`src/rtl/vga_pkg.sv`:
```
// Shared widths, raster limits, plot command layout and FSM state encoding
// for the CPU pixel-plot receiver.
`timescale 1ns/1ps
package vga_pkg;
    localparam int VGA_XW   = 8;
    localparam int VGA_YW   = 8;
    localparam int VGA_COLW = 3;
    localparam int VGA_XMAX = 159;
    localparam int VGA_YMAX = 119;

    typedef struct packed {
        logic [VGA_XW-1:0]   x;
        logic [VGA_YW-1:0]   y;
        logic [VGA_COLW-1:0] col;
    } plot_cmd_t;

    typedef enum logic [1:0] {
        IDLE,
        DRAIN,
        CLEAR
    } fsm_state_t;
endpackage

```
`src/rtl/plot_fifo.sv`:
```
// Synchronous DEPTH-entry FIFO of plot commands with occupancy count and a
// peek at the entry behind the head, so the drain side can stream without bubbles.
`timescale 1ns/1ps
module plot_fifo
    import vga_pkg::*;
#(
    parameter type T     = plot_cmd_t,
    parameter int  DEPTH = 4,
    localparam int AW    = $clog2(DEPTH),
    localparam int CW    = $clog2(DEPTH + 1)
) (
    input  logic          clk,
    input  logic          reset,
    input  logic          push,
    input  T              din,
    input  logic          pop,
    output T              head,
    output T              next,
    output logic [CW-1:0] count,
    output logic          full,
    output logic          empty
);
    T              mem [DEPTH];
    logic [AW-1:0] wr_ptr;
    logic [AW-1:0] rd_ptr;
    logic [AW-1:0] rd_nxt;

    assign rd_nxt = rd_ptr + AW'(1);
    assign head   = mem[rd_ptr];
    assign next   = mem[rd_nxt];
    assign full   = (count == CW'(DEPTH));
    assign empty  = (count == '0);

    // Storage is not reset; only pointers and count define validity.
    always_ff @(posedge clk) begin
        if (push) begin
            mem[wr_ptr] <= din;
        end
    end

    always_ff @(posedge clk) begin
        if (reset) begin
            wr_ptr <= '0;
            rd_ptr <= '0;
            count  <= '0;
        end else begin
            if (push) wr_ptr <= wr_ptr + AW'(1);
            if (pop)  rd_ptr <= rd_nxt;
            case ({push, pop})
                2'b10:   count <= count + CW'(1);
                2'b01:   count <= count - CW'(1);
                default: count <= count;
            endcase
        end
    end
endmodule

```
`src/rtl/vga_plot_receiver.sv`:
```
// CPU pixel-plot responder: queues strobed plots and drains them, or a full-screen
// clear sweep, to the framebuffer write port. Optional VGA_PLOT_CLIP_EN drops off-screen plots.
`timescale 1ns/1ps
module vga_plot_receiver
    import vga_pkg::*;
#(
    parameter int XW    = VGA_XW,
    parameter int YW    = VGA_YW,
    parameter int COLW  = VGA_COLW,
    parameter int DEPTH = 4,
    parameter int XMAX  = VGA_XMAX,
    parameter int YMAX  = VGA_YMAX
) (
    input  logic            clk,
    input  logic            reset,
    input  logic [XW-1:0]   vgax,
    input  logic [YW-1:0]   vgay,
    input  logic            vgaw,
    input  logic [COLW-1:0] colour,
    input  logic            clear_req,
    input  logic [COLW-1:0] clear_col,
    output logic            busy,
    output logic            overflow,
    output logic            clear_done,
    output logic [XW-1:0]   fb_x,
    output logic [YW-1:0]   fb_y,
    output logic [COLW-1:0] fb_col,
    output logic            fb_we,
    input  logic            fb_ready
`ifdef VGA_PLOT_CLIP_EN
    ,
    output logic [7:0]      clip_count
`endif
);
    localparam int CW = $clog2(DEPTH + 1);

    typedef struct packed {
        logic [XW-1:0]   x;
        logic [YW-1:0]   y;
        logic [COLW-1:0] col;
    } cmd_t;

    cmd_t          din;
    cmd_t          head;
    cmd_t          nxt;
    logic [CW-1:0] count;
    logic          full;
    logic          empty;
    logic          push;
    logic          pop;
    logic          clipped;
    logic          pending;
    fsm_state_t    state;

`ifdef VGA_PLOT_CLIP_EN
    assign clipped = (vgax > XW'(XMAX)) || (vgay > YW'(YMAX));
`else
    assign clipped = 1'b0;
`endif

    assign din  = '{x: vgax, y: vgay, col: colour};
    assign pop  = (state == DRAIN) && fb_we && fb_ready;
    assign push = vgaw && !clipped && (!full || pop);
    assign busy = full || pending || (state == CLEAR);

    plot_fifo #(
        .T     (cmd_t),
        .DEPTH (DEPTH)
    ) u_fifo (
        .clk   (clk),
        .reset (reset),
        .push  (push),
        .din   (din),
        .pop   (pop),
        .head  (head),
        .next  (nxt),
        .count (count),
        .full  (full),
        .empty (empty)
    );

    // The presented plot stays in the FIFO until accepted; on accept the entry behind
    // it is loaded directly so back-to-back writes need no idle cycle.
    always_ff @(posedge clk) begin
        if (reset) begin
            state      <= IDLE;
            pending    <= 1'b0;
            overflow   <= 1'b0;
            clear_done <= 1'b0;
            fb_x       <= '0;
            fb_y       <= '0;
            fb_col     <= '0;
            fb_we      <= 1'b0;
        end else begin
            clear_done <= 1'b0;
            if (vgaw && !clipped && full && !pop) overflow <= 1'b1;
            if (clear_req && (state != CLEAR)) pending <= 1'b1;

            case (state)
                IDLE: begin
                    if (pending && empty) begin
                        state   <= CLEAR;
                        pending <= 1'b0;
                        fb_x    <= '0;
                        fb_y    <= '0;
                        fb_col  <= clear_col;
                        fb_we   <= 1'b1;
                    end else if (!empty) begin
                        state  <= DRAIN;
                        fb_x   <= head.x;
                        fb_y   <= head.y;
                        fb_col <= head.col;
                        fb_we  <= 1'b1;
                    end
                end
                DRAIN: begin
                    if (fb_we && fb_ready) begin
                        if (count > CW'(1)) begin
                            fb_x   <= nxt.x;
                            fb_y   <= nxt.y;
                            fb_col <= nxt.col;
                        end else if (pending && !push) begin
                            state   <= CLEAR;
                            pending <= 1'b0;
                            fb_x    <= '0;
                            fb_y    <= '0;
                            fb_col  <= clear_col;
                        end else begin
                            state <= IDLE;
                            fb_we <= 1'b0;
                        end
                    end
                end
                CLEAR: begin
                    if (fb_we && fb_ready) begin
                        if ((fb_x == XW'(XMAX)) && (fb_y == YW'(YMAX))) begin
                            state      <= IDLE;
                            fb_we      <= 1'b0;
                            clear_done <= 1'b1;
                        end else if (fb_x == XW'(XMAX)) begin
                            fb_x <= '0;
                            fb_y <= fb_y + YW'(1);
                        end else begin
                            fb_x <= fb_x + XW'(1);
                        end
                    end
                end
                default: state <= IDLE;
            endcase
        end
    end

`ifdef VGA_PLOT_CLIP_EN
    always_ff @(posedge clk) begin
        if (reset) begin
            clip_count <= '0;
        end else if (vgaw && clipped && (clip_count != 8'hFF)) begin
            clip_count <= clip_count + 8'd1;
        end
    end
`endif
endmodule
```
`config.mk`:
```
export PLATFORM = asap7
export DESIGN_NAME = vga_plot_receiver
export DESIGN_NICKNAME = d
export VERILOG_FILES = /design/src/rtl/vga_pkg.sv /design/src/rtl/plot_fifo.sv /design/src/rtl/vga_plot_receiver.sv
export SDC_FILE = /design/constraint.sdc
export NUM_CORES = 1
export LEC_CHECK = 0
export ABC_AREA = 1
export BUFFER_PORTS_ARGS = -buffer_cell BUFx2_ASAP7_75t_R
export CAP_MARGIN = 40
export CORE_ASPECT_RATIO = 1.1
export CORE_MARGIN = 2.5
export CORE_UTILIZATION = 55
export CORNER = BC
export CTS_CLUSTER_DIAMETER = 8
export DETAILED_ROUTE_END_ITERATION = 6
export MAX_ROUTING_LAYER = M5
export PLACE_DENSITY = 0.75
export SLEW_MARGIN = 20
export SYNTH_ARGS = -nofsm -noshare
export SYNTH_HDL_FRONTEND = slang
export SYNTH_SLANG_ARGS = --single-unit
```
`constraint.sdc`:
```
# times in ps, capacitances in fF
create_clock -name clk -period 305 [get_ports clk]
set_input_delay 30.5 -clock clk [delete_from_list [all_inputs] [get_ports clk]]
set_output_delay 30.5 -clock clk [all_outputs]
set_load 5 [all_outputs]
```
[Word-level counts from Yosys, hierarchy flattened]
Memory sizes are Yosys's and may differ from the RTL's. A register that Yosys moved wholly into a read port is not among the register bits.
Cells that the tools add are included.
W data, S select, Z words.
Storage, ports and cells
  register bits after elaboration: 32
  bits of input ports: 27
  bits in latches: 0
  memory bits (read-only): 0
  logic and storage cells: 116
  memories kept: 1
  memory bits (writable): 76
Operators by class
  multiply operators: 0
  equality and inequality tests: 17
  divide/modulo/power cells: 0
  shifts and indexed selects: 0
  reductions and logical operators: 27
  add/sub/neg operators: 6
  order comparisons: 1
  muxes and demuxes: 51
  bitwise operators: 2
Memories
  u_fifo.mem: depth 4, bits a word 19, read ports 2, clocked after Yosys merged registers in 1, wr ports 1, RTL line plot_fifo.sv:23  | T mem [DEPTH];
Operators by type and width (count)
  $mux W8: 15
  $pmux W8 S3: 2
  $mux W2: 9
  $add A8 B1 Y8 const B: 2
  $mux W1: 15
  $mux W3: 5
  $reduce_and A7 Y1: 2
  $pmux W3 S2: 2
  $logic_and A1 B1 Y1: 10
  $eq A8 B7 Y1 const B: 1
  $eq A8 B8 Y1 const B: 1
  $ne A2 B1 Y1 const B: 4
  $ne A2 B2 Y1 const B: 4
  $pmux W2 S3: 1
  $reduce_and A6 Y1: 1
  $reduce_and A5 Y1: 1
  $add A2 B1 Y2 const B: 2
  $eq A2 B1 Y1 const B: 2
  $eq A2 B2 Y1 const B: 2
  $reduce_and A4 Y1: 1
  $reduce_bool A2 Y1: 2
  $add A3 B1 Y3 const B: 1
  $eq A3 B3 Y1 const B: 1
  $gt A3 B1 Y1 const B: 1
  12 further kinds: 17

[Longest topological paths before layout]
Gate-level depths: netlist (run 1).
  word-level depth: 11
  depth in mapped cells: 11
  gate-level depth less buffers: 10

[Cells and area by module]
A second synthesis (run 1) with hierarchy kept.
Second synthesis, totals
  cells, all modules: 835
  area, all modules: 100.208 µm²
By module, submodules not included
  plot_fifo: cells each 551, area each 66.077 µm², times used 1, sequential area each 24.786 µm²
  vga_plot_receiver: cells each 284, area each 34.132 µm², times used 1, sequential area each 7.290 µm²

[Least setup slack after synthesis (run 1)]
Ideal clock, no wire load.
  path kind: register to register
  start point: reg state[1]
  end point: reg fb_y[5]
  stages on the path, launching flop included: 11
  setup time: 13.9 ps
  arrival: 207.9 ps
  path slack: 83.2 ps
  cells stage by stage: DFFHQNx1 -> INVx3 -> NAND2x1 -> NAND2x1 -> AOI21x1 -> INVx3 -> BUFx6f -> AO21x1 -> NAND3x1 -> NAND2x1 -> AOI21x1
On the way
  cells in the longest elaborated chain, start to end: 9
  elaborated cells between the ends (all ways): 18
Ends and longest elaborated chain
  start, declared: RTL line vga_plot_receiver.sv:53  | fsm_state_t state;
  start signal, assigned: RTL line vga_plot_receiver.sv:86  | state <= IDLE;
  start signal, assigned: RTL line vga_plot_receiver.sv:102  | state <= CLEAR;
  start signal, assigned: RTL line vga_plot_receiver.sv:109  | state <= DRAIN;
  $eq A2 B1 Y1: RTL line vga_plot_receiver.sv:62, vga_plot_receiver.sv:99
  $logic_and A1 B1 Y1 (2 in series): RTL line vga_plot_receiver.sv:62  | assign pop = (state == DRAIN) && fb_we && fb_ready;
  $logic_or A1 B1 Y1: RTL line vga_plot_receiver.sv:63  | assign push = vgaw && !clipped && (!full || pop);
  $logic_and A1 B1 Y1: RTL line vga_plot_receiver.sv:63
  $logic_not A1 Y1: RTL line vga_plot_receiver.sv:122  | end else if (pending && !push) begin
  $logic_and A1 B1 Y1: RTL line vga_plot_receiver.sv:122
  $ne A3 B1 Y1 (no line)
  $reduce_and A7 Y1 (no line)
  end signal, assigned: RTL line vga_plot_receiver.sv:111  | fb_y <= head.y;
  end signal, assigned: RTL line vga_plot_receiver.sv:120  | fb_y <= nxt.y;
  end signal, assigned: RTL line vga_plot_receiver.sv:142  | fb_y <= fb_y + YW'(1);
  end, declared: RTL line vga_plot_receiver.sv:26  | output logic [YW-1:0] fb_y,
Several ways; a longest one is shown, not always the timed one.
A chain may end at the register's enable or synchronous reset.

[Worst setup path after layout (run 1)]
  start point: reg state[0]
  end point: out busy
On the way
  cells in the longest elaborated chain, start to end: 2
Ends and longest elaborated chain
  $eq A2 B2 Y1: RTL line vga_plot_receiver.sv:64  | assign busy = full || pending || (state == CLEAR);
  $logic_or A1 B1 Y1: RTL line vga_plot_receiver.sv:64
  end, declared: RTL line vga_plot_receiver.sv:22  | output logic busy,
No other way between the ends.

==> results.tsv, run 1 <==
stage	metric	value	unit
outcome	status	complete, no violations	
pwr	Gate power share	51.1	%
sta	worst slew pin tran	123	ps
drt	detailed-route DRC error count	0	
drt	DR WL/cell	2.01	um
pwr	Reg power frac	36.5	%
sta	total negative slack	0	ps
grt	All-Layer GR Usage	9.39	%
drt	WL M2	775	um
layout	Layout area overhead	7.45	%
pwr	Power Density	25700	mW/mm^2
drt	1st-pass router iterations	4	
clocking	post-cts repair resize count	0	
clocking	Worst-Skew Late Latency	51	ps
die	die width	17.6	um
run	max cap viols	0	
drt	M3 routed WL	955	um
min_path	Hold WC Path Type	in -> reg	
die	standard-cell rows	50	
synthesis	Synth top area share	33.2	%
critical_path	worst endpoint required time	275	ps
drt	Top Metal Used	M5	
layout	nets	907	
die	Initial Utilization	56.9	%
clocking	CTS Buffer Depth	2	
synthesis	Cell Area, Synth	96.7	um^2
placed_design	setup slack at placement	50.9	ps
sta	crit share post-route	92.2	%
clocking	hold_buf cts	19	
drt	DRT antenna net count	0	
placed_design	GPL Wtd Cong	0.626	
synthesis	Mapped Cells	828	
drt	M4 WL	193	um
grt	largest net degree at the start of global routing	39	
layout	fin util	61.1	%
sta	Fmax	3.56	GHz
sta	minimum hold slack	5.39	ps
layout	Fillers	948	
drt	starting DRC count in detailed routing	86	
layout	share of layout cells above drive strength 1	19.5	%
drt	DRT Wirelength	1980	um
synthesis	Syn Nets	855	
sta	worst clock skew	4.75	ps
sta	post-route minimum period	281	ps
clocking	Num CTS Buffers	9	
pwr	LEAKAGE	61.5	nW
synthesis	syn avg cell area	0.117	um^2
critical_path	Setup CP Type	reg -> out	
synthesis	Yosys warning count	1	
min_path	hold path startpoint	vgax[1]	
clocking	clock-pin slew on the worst setup and hold paths	24	ps
sta	post-route setup slack	23.8	ps
grt	grt ovf	0	
synthesis	synth unique cells	34	
critical_path	crit path max fanout	13	
drt	via count	6970	
pwr	Clk network pwr share	12.3	%
die	Top-Level Pins	50	
pwr	switching pwr	1.14	mW
synthesis	fraction of the yosys area taken by sequential cells	33.2	%
pwr	Sw Share	42.9	%
grt	first-pass GRT wire length	3170	um
placed_design	port bufs	49	
synthesis	Synth Register Bits	110	
sta	Final Max Slew Viols	0	
clocking	post-CTS setup buffer count	0	
sta	final number of hold-violating endpoints	0	
clocking	CTS root buf	BUFx4	
synthesis	synth top area cells	DFFHQNx1 33%, AO21x1 16%, NOR2x1 9.2%, NAND2x1 7.2%, INVx1 5.2%	
synthesis	Synth area leader	DFFHQNx1	
critical_path	worst-path cell chain	NAND2x1, INVx1, BUFx3, OR3x1, BUFx2	
critical_path	Critical Path AT	251	ps
critical_path	CP peak stage delay	63	ps
pwr	cell internal pwr	1.52	mW
drt	DR vias/cell	7.08	
critical_path	CP max stage cell	DFFHQNx1	
die	core area	170	um^2
grt	number of global-route vias before repair	6595	
sta	RSZ-0062 raised after global routing	no	
critical_path	Reg2Reg Launch Point	state[1]$_SDFFE_PP0P_	
die	Die H	18.9	um
critical_path	Critical path origin	state[0]$_SDFFE_PP0P_	
placed_design	DPL Wire Length	1500	um
clocking	H-Tree Depth	3	
critical_path	CP Capture Type	output pin	
clocking	CTS tree	done	
sta	Final setup viols	0	
layout	n_diodes	0	
sta	Slew headroom	61.5	%
clocking	Clock Sinks	110	
die	die area	333	um^2
pwr	worst vdd ir	6.25	mV
critical_path	Setup crit start kind	flop	
==> power groups by stage <==
stage / Sequential (mW) / Combinational, mW / Clock, mW
after floorplan: 0.974 / 1.21 / 0
after global placement: 0.993 / 1.34 / 0
after detailed placement: 0.998 / 1.35 / 0
after CTS: 0.974 / 1.36 / 0.331
after global routing: 0.985 / 1.42 / 0.346
final: 0.974 / 1.36 / 0.329
==> metal layers <==
layer / GRT usage, % / vias to the layer above
M2: 16.3 / 3769
M3: 14.7 / 356
M4: 1.94 / 40
M6: - / 0
M1: - / 2805
M7: - / -
M5: 1.98 / 0
==> sequential cells by signal (all words and copies together), names as in the netlist, named ones only <==
| register | cells |
|---|---|
| state | 2 |
| pending | 1 |
| overflow | 1 |
| fb_we | 1 |
| u_fifo.wr_ptr | 2 |
| u_fifo.mem | 76 |
| fb_col | 3 |
| fb_y | 8 |
| u_fifo.rd_ptr | 2 |
| fb_x | 8 |
| clear_done | 1 |
| u_fifo.count | 3 |
==> worst paths after layout <==
kind / end / slack, ps / depth (start not counted)
hold reg to reg: overflow$_SDFFE_PP0P_ / 47 / 2
setup / recovery: busy / 24 / 5
hold / removal: u_fifo.mem[0][12]$_DFFE_PP_ / 5 / 3
setup reg to reg: fb_y[6]$_SDFFE_PP0P_ / 49 / 9
==> kinds of logic (layout without fill, tap and decap cells) <==
family / after synthesis / after routing / synth area share [%]
XOR/XNOR: 2 / 2 / 0.332
buffers and inverters: 168 / 225 / 10.3
AO/OA/AOI/OAI: 315 / 315 / 33.1
flip-flops: 110 / 110 / 33.2
AND/OR/NAND/NOR: 233 / 233 / 23.1
==> synthesized netlist by cell type, drive strengths merged <==
master / n
AND2: 8
AND3: 9
AND4: 2
AND5: 1
AO21: 172
AO22: 9
AOI21: 39
AOI211: 2
AOI22: 18
BUF: 49
DFFHQN: 110
INV: 119
NAND2: 83
NAND3: 12
NOR2: 104
NOR3: 4
OA21: 37
OA22: 1
OAI21: 37
OR2: 5
OR3: 3
OR4: 2
XOR2: 2
==> placed cells by master (no fill, tap or decap), types with 9 or more instances in the layout <==
cell | Yosys | final
BUFx2 | 29 | 69
OAI21x1 | 37 | 37
NAND2x1 | 79 | 79
AND3x1 | 9 | 9
BUFx4 | 0 | 9
NAND3x1 | 10 | 10
AO22x1 | 9 | 9
AO21x1 | 172 | 172
BUFx3 | 8 | 19
DFFHQNx1 | 110 | 110
OA21x2 | 37 | 37
INVx1 | 114 | 114
AOI21x1 | 39 | 39
NOR2x1 | 102 | 102
AOI22x1 | 18 | 18
==> critical path, delay by kind of cell, from the launching register on <==
family / cells / cell delay [ps]
flops: 1 / 63
simple gates: 2 / 68
buf+inv: 3 / 67
==> through the flow <==
step	total power, mW	instance area [um^2]	std cells
floorplan	2.19	96.7	828
global placement	2.33	100	949
detailed placement	2.35	100	949
CTS	2.67	104	984
global route	2.75	104	985
finish	2.67	104	985
==> cell type report <==
cell class              count  area (um^2)  area share [%]
clock buffers              15         1.85            1.78
clock inverters             1       0.0729          0.0702
inverters                 119         5.32            5.12
multi-input cells         550         54.6            52.6
flip-flops and latches    110         32.1            30.9
well taps                 100         2.92            2.81
repair buffers             90         6.98            6.72
Note: power is estimated with default switching activity, not from simulation.
==> run 2, diff against run 1 <==
--- a/config.mk
+++ b/config.mk
@@ -15,8 +15,7 @@
 export CTS_CLUSTER_DIAMETER = 8
 export DETAILED_ROUTE_END_ITERATION = 6
 export MAX_ROUTING_LAYER = M5
-export PLACE_DENSITY = 0.75
-export SLEW_MARGIN = 20
+export PLACE_DENSITY = 0.78
 export SYNTH_ARGS = -nofsm -noshare
 export SYNTH_HDL_FRONTEND = slang
 export SYNTH_SLANG_ARGS = --single-unit
==> constraint.sdc (replaced) <==
# times in ps, capacitances in fF
create_clock -name clk -period 235 [get_ports clk]
set_input_delay 23.5 -clock clk [delete_from_list [all_inputs] [get_ports clk]]
set_output_delay 23.5 -clock clk [all_outputs]
set_load 5 [all_outputs]
==> run 2 against run 1 <==
Effect of this change: setup slack got worse by 14 ps; via count is essentially flat; first-iteration DRC count grew 26%; core utilization increased by 2.5 points; power is 35% higher; non-clock buffer count rose by 42; clock power increased by 50%; critical path type is now reg -> reg; largest cell class unchanged.
==> results.tsv, run 2 (synthesis results as in run 1) <==
stage	metric	value	unit
outcome	status	complete, no violations	
die	die area	333	um^2
drt	DRT antenna net count	0	
pwr	worst vdd ir	8.82	mV
layout	Layout area overhead	11.9	%
critical_path	Critical Path AT	278	ps
layout	nets	949	
layout	Reg with most FFs	u_fifo.mem	
sta	RSZ-0062 raised after global routing	no	
critical_path	CP Capture Type	flop	
clocking	H-Tree Depth	3	
grt	grt ovf	0	
layout	max FFs per register	76	
drt	starting DRC count in detailed routing	108	
pwr	LEAKAGE	65.5	nW
sta	post-route minimum period	225	ps
clocking	CTS tree	done	
sta	worst clock skew	4.25	ps
placed_design	port bufs	49	
grt	All-Layer GR Usage	9.25	%
die	standard-cell rows	50	
drt	1st-pass router iterations	3	
critical_path	Setup CP Type	reg -> reg	
placed_design	placed cell count	963	
clocking	CTS Buffer Depth	2	
critical_path	CP peak stage delay	41	ps
sta	Final Max Slew Viols	0	
placed_design	DPL Wire Length	1410	um
drt	via count	6972	
pwr	overall power	3.60	mW
placed_design	GPL Wtd Cong	0.616	
critical_path	crit path max fanout	20	
sta	crit share post-route	95.9	%
clocking	CTS root buf	BUFx4	
critical_path	worst endpoint required time	287	ps
layout	share of layout cells above drive strength 1	23.3	%
sta	Fmax	4.44	GHz
drt	DR vias/cell	6.79	
layout	commonest non-fill, non-tap cell in the layout	AO21x1	
critical_path	CP max stage cell	DFFHQNx1	
sta	worst slew pin tran	84.8	ps
grt	number of global-route vias before repair	6395	
drt	detailed-route DRC error count	0	
critical_path	Setup crit start kind	flop	
grt	first-pass GRT wire length	3100	um
min_path	Hold WC Path Type	in -> reg	
die	Initial Utilization	56.9	%
layout	fin util	63.7	%
sta	final number of hold-violating endpoints	0	
drt	DR WL/cell	1.88	um
clocking	clock-pin slew on the worst setup and hold paths	26	ps
die	core area	170	um^2
die	Top-Level Pins	50	
grt	largest net degree at the start of global routing	39	
sta	Final setup viols	0	
run	max cap viols	0	
layout	top flop regs	u_fifo.mem: 76 flops, fb_x: 8 flops, fb_y: 8 flops	
sta	minimum hold slack	4.45	ps
layout	Final Non-Filler Cells	1027	
layout	most frequent cells in the layout	172 x AO21x1, 114 x INVx1, 110 x DFFHQNx1, 102 x NOR2x1, 92 x BUFx2	
layout	n_diodes	0	
die	Die H	18.9	um
critical_path	worst-path cell chain	INVx1, AND3x1, AOI21x1, AND2x2, NAND2x1, BUFx3, NOR2x1, AO21x1	
clocking	Worst-Skew Late Latency	52	ps
sta	total negative slack	0	ps
sta	Slew headroom	73.5	%
drt	DRT Wirelength	1930	um
clocking	Num CTS Buffers	9	
pwr	Power Density	33300	mW/mm^2
clocking	Clock Sinks	110	
die	die width	17.6	um
-- run 2: cell count changes in the layout (fill, tap and decap cells not counted), sizes merged --
cell     previous run  this run
BUF               105       143
CKINVDC             0         1
INV               120       123
-- run 2: cell type report --
cell class | count | area (um^2)
inverters | 119 | 5.32
fillers | 944 | 61.7
multi-input cells | 550 | 54.7
flip-flops and latches | 110 | 32.1
clock inverters | 5 | 0.744
clock buffers | 11 | 1.79
repair buffers | 132 | 10.6
well taps | 100 | 2.92
-- run 2: path summary, 6_finish.rpt --
path,start,to,slack [ps],cells after the start
worst min-delay path,reset,fb_we$_SDFFE_PP0P_,4,3
worst max-delay path,u_fifo.count[2]$_SDFFE_PP0P_,u_fifo.mem[1][15]$_DFFE_PP_,10,8
worst max register to register,u_fifo.count[2]$_SDFFE_PP0P_,u_fifo.mem[1][15]$_DFFE_PP_,10,8
worst min register to register,overflow$_SDFFE_PP0P_,overflow$_SDFFE_PP0P_,47,2
-- run 2: through the flow --
| stage | instance area [um^2] | setup slack [ps] |
|---|---|---|
| 2_1_floorplan | 96.7 | 13.2 |
| 3_3_place_gp | 102 | 15.9 |
| 3_5_place_dp | 102 | 11.6 |
| 4_1_cts | 108 | 0.855 |
| 5_1_grt | 108 | 1.43 |
| 6_report | 108 | 9.70 |
-- run 2: per-layer routing --
metal / track usage [%] / up-vias / wire, um
M4: 1.88 / 36 / 214
M7: - / - / 0
M3: 13.9 / 336 / 908
M6: - / 0 / 0
M5: 2.03 / 0 / 52
M2: 16.7 / 3711 / 757
M1: - / 2889 / -
-- run 2: critical path: cells and delay by family (launching register included) --
kind	cells	cell delay (ps)
flip-flops	1	41
AND/OR/NAND/NOR	4	84
AO/OA/AOI/OAI	2	42
buffers and inverters	2	45
-- run 2: what timing repair did --
action / in CTS / in global routing
gates resized for setup: 4 / 1
endpoints found under the setup margin: 1 / 1
hold buffers: 43 / 0
setup buffers: 1 / 4
endpoints found under the hold margin: 31 / 0
pin swaps: 0 / 0
gates cloned: 0 / 0
-- run 2: power breakdown --
group          total [mW]  internal, mW  switching (mW)
combinational        1.86         0.772            1.09
sequential           1.25          1.08           0.166
clock               0.495         0.225           0.270
==> run 3, diff against run 2 <==
--- a/config.mk
+++ b/config.mk
@@ -12,6 +12,7 @@
 export CORE_MARGIN = 2.5
 export CORE_UTILIZATION = 55
 export CORNER = BC
+export CTS_BUF_LIST = BUFx8_ASAP7_75t_R
 export CTS_CLUSTER_DIAMETER = 8
 export DETAILED_ROUTE_END_ITERATION = 6
 export MAX_ROUTING_LAYER = M5
==> run 3 against run 2 <==
Effect of this change: wire length is 1.1% lower; critical path type unchanged; fmax is 0.30% higher; clock power is 4.4% lower; first-iteration DRC count is 5.6% lower; core utilization is 1.3 points lower.
==> results.tsv, run 3 (synthesis results as in run 1) <==
stage	metric	value	unit
grt	All-Layer GR Usage	9.14	%
min_path	Hold WC Path Type	in -> reg	
die	core area	170	um^2
die	standard-cell rows	50	
layout	Fillers	955	
critical_path	Reg2Reg Launch Point	u_fifo.count[2]$_SDFFE_PP0P_	
clocking	CTS tree	done	
critical_path	FF-to-FF path depth	8	
placed_design	GPL Wtd Cong	0.616	
drt	Top Metal Used	M5	
die	Initial Utilization	56.9	%
layout	share of layout cells above drive strength 1	20.9	%
grt	first-pass GRT wire length	3060	um
critical_path	FF-to-FF setup slack	10	ps
critical_path	CP Capture Type	flop	
drt	M4 WL	197	um
sta	total negative slack	0	ps
critical_path	Setup crit start kind	flop	
critical_path	crit path max fanout	20	
critical_path	Setup CP Type	reg -> reg	
pwr	Gate power share	51.5	%
grt	largest net degree at the start of global routing	39	
sta	worst slew pin tran	86.0	ps
clocking	Worst-Skew Late Latency	44	ps
pwr	cell internal pwr	2.03	mW
pwr	Power Density	33500	mW/mm^2
min_path	WHS Endpoint	pending$_SDFF_PP0_	
critical_path	R2R Path End	u_fifo.mem[1][13]$_DFFE_PP_	
layout	nets	921	
drt	1st-pass router iterations	3	
drt	DRT Wirelength	1910	um
layout	commonest non-fill, non-tap cell in the layout	AO21x1	
critical_path	worst endpoint required time	276	ps
sta	Final Max Slew Viols	0	
sta	crit share post-route	95.6	%
drt	DR WL/cell	1.91	um
layout	most frequent cells in the layout	172 x AO21x1, 114 x INVx1, 110 x DFFHQNx1, 102 x NOR2x1, 78 x NAND2x1	
clocking	CTS Buffer Depth	2	
clocking	clock-pin slew on the worst setup and hold paths	16	ps
pwr	Sw Share	42.8	%
clocking	Num CTS Buffers	9	
sta	Final setup viols	0	
placed_design	DPL Wire Length	1410	um
layout	top flop regs	u_fifo.mem: 76 flops, fb_x: 8 flops, fb_y: 8 flops	
layout	fin util	62.4	%
sta	RSZ-0062 raised after global routing	no	
pwr	LEAKAGE	63.9	nW
layout	Layout area overhead	9.62	%
min_path	hold path startpoint	clear_req	
die	Top-Level Pins	50	
sta	Slew headroom	73.1	%
clocking	CTS root buf	BUFx8	
critical_path	Critical Path AT	265	ps
sta	minimum hold slack	4.27	ps
clocking	Clock Sinks	110	
pwr	Reg power frac	35.2	%
drt	starting DRC count in detailed routing	102	
run	max cap viols	0	
drt	DRT antenna net count	0	
sta	final number of hold-violating endpoints	0	
drt	WL M2	777	um
sta	Fmax	4.45	GHz
min_path	Min-Delay Path Depth	3	
die	Die H	18.9	um
die	die width	17.6	um
outcome	status	complete, no violations	
grt	number of global-route vias before repair	6257	
layout	max FFs per register	76	
grt	grt ovf	0	
sta	worst clock skew	3.50	ps
drt	detailed-route DRC error count	0	
sta	post-route minimum period	225	ps
layout	Reg with most FFs	u_fifo.mem	
pwr	overall power	3.55	mW
placed_design	port bufs	49	
pwr	switching pwr	1.52	mW
pwr	worst vdd ir	8.80	mV
clocking	H-Tree Depth	3	
drt	DR vias/cell	6.88	
layout	n_diodes	0	
die	die area	333	um^2
drt	M3 routed WL	882	um
drt	via count	6875	
pwr	Clk network pwr share	13.3	%
[run 3: cell types whose count changed in the layout (fill, tap and decap cells not counted)]
cell and delta:
BUFx2 -24, BUFx24 -2, BUFx3 -3, BUFx4 -9, BUFx6f -1, BUFx8 +9, INVx4 +2
[run 3: layout make-up]
type	instances	area [um^2]	share of cell area, %
timing repair buffer	104	8.46	7.98
clock inverter	7	0.919	0.867
tap	100	2.92	2.75
sequential	110	32.1	30.3
clock buffer	9	1.57	1.49
inverter	119	5.32	5.02
multi-input combinational	550	54.7	51.6
[run 3: what timing repair did]
action,CTS,global route
gates resized for setup,1,3
endpoints found under the hold margin,24,0
endpoints found under the setup margin,1,1
setup buffers,1,0
hold buffers,19,0
[run 3: worst max-delay path: stages, from the launching register on]
cell	delay (ps)
DFFHQNx1	39
INVx1	16
AND3x1	31
AOI21x1	25
AND2x2	29
NAND2x1	11
BUFx3	28
NOR2x1	12
AO21x1	17
[run 3: power groups by stage]
stage,registers (mW),clock network [mW],logic [mW]
after detailed placement,1.28,0,1.81
after floorplan,1.26,0,1.57
final,1.25,0.473,1.83
after CTS,1.25,0.476,1.83
after global placement,1.27,0,1.80
after global routing,1.26,0.497,1.91
[run 3: worst max path at each step]
| stage | from | to | slack (ps) | cells after the start |
|---|---|---|---|---|
| 6_report | u_fifo.count[2]$_SDFFE_PP0P_ | u_fifo.mem[1][13]$_DFFE_PP_ | 10 | 8 |
| 5_1_grt | state[0]$_SDFFE_PP0P_ | busy | 2 | 6 |
| 4_1_cts | state[0]$_SDFFE_PP0P_ | busy | 0.9 | 6 |
| 3_5_place_dp | u_fifo.count[2]$_SDFFE_PP0P_ | u_fifo.mem[1][17]$_DFFE_PP_ | 12 | 8 |
| 3_3_place_gp | u_fifo.count[2]$_SDFFE_PP0P_ | u_fifo.mem[1][16]$_DFFE_PP_ | 16 | 8 |
| 2_1_floorplan | state[1]$_SDFFE_PP0P_ | fb_y[5]$_SDFFE_PP0P_ | 13 | 10 |
[run 3: per-layer routing]
layer / GRT usage, % / up-vias
M1: - / 2833
M2: 16.7 / 3685
M3: 13.4 / 321
M4: 1.90 / 36
M5: 2.03 / 0
M6: - / 0
M7: - / -
[run 3: through the flow]
stage               area (um^2)  cells  worst slack, ps
floorplan                  96.7    828             13.2
detailed placement          102    963             11.6
global placement            102    963             15.9
CTS                         106    999            0.935
finish                      106    999             10.4
global route                106    999             2.08
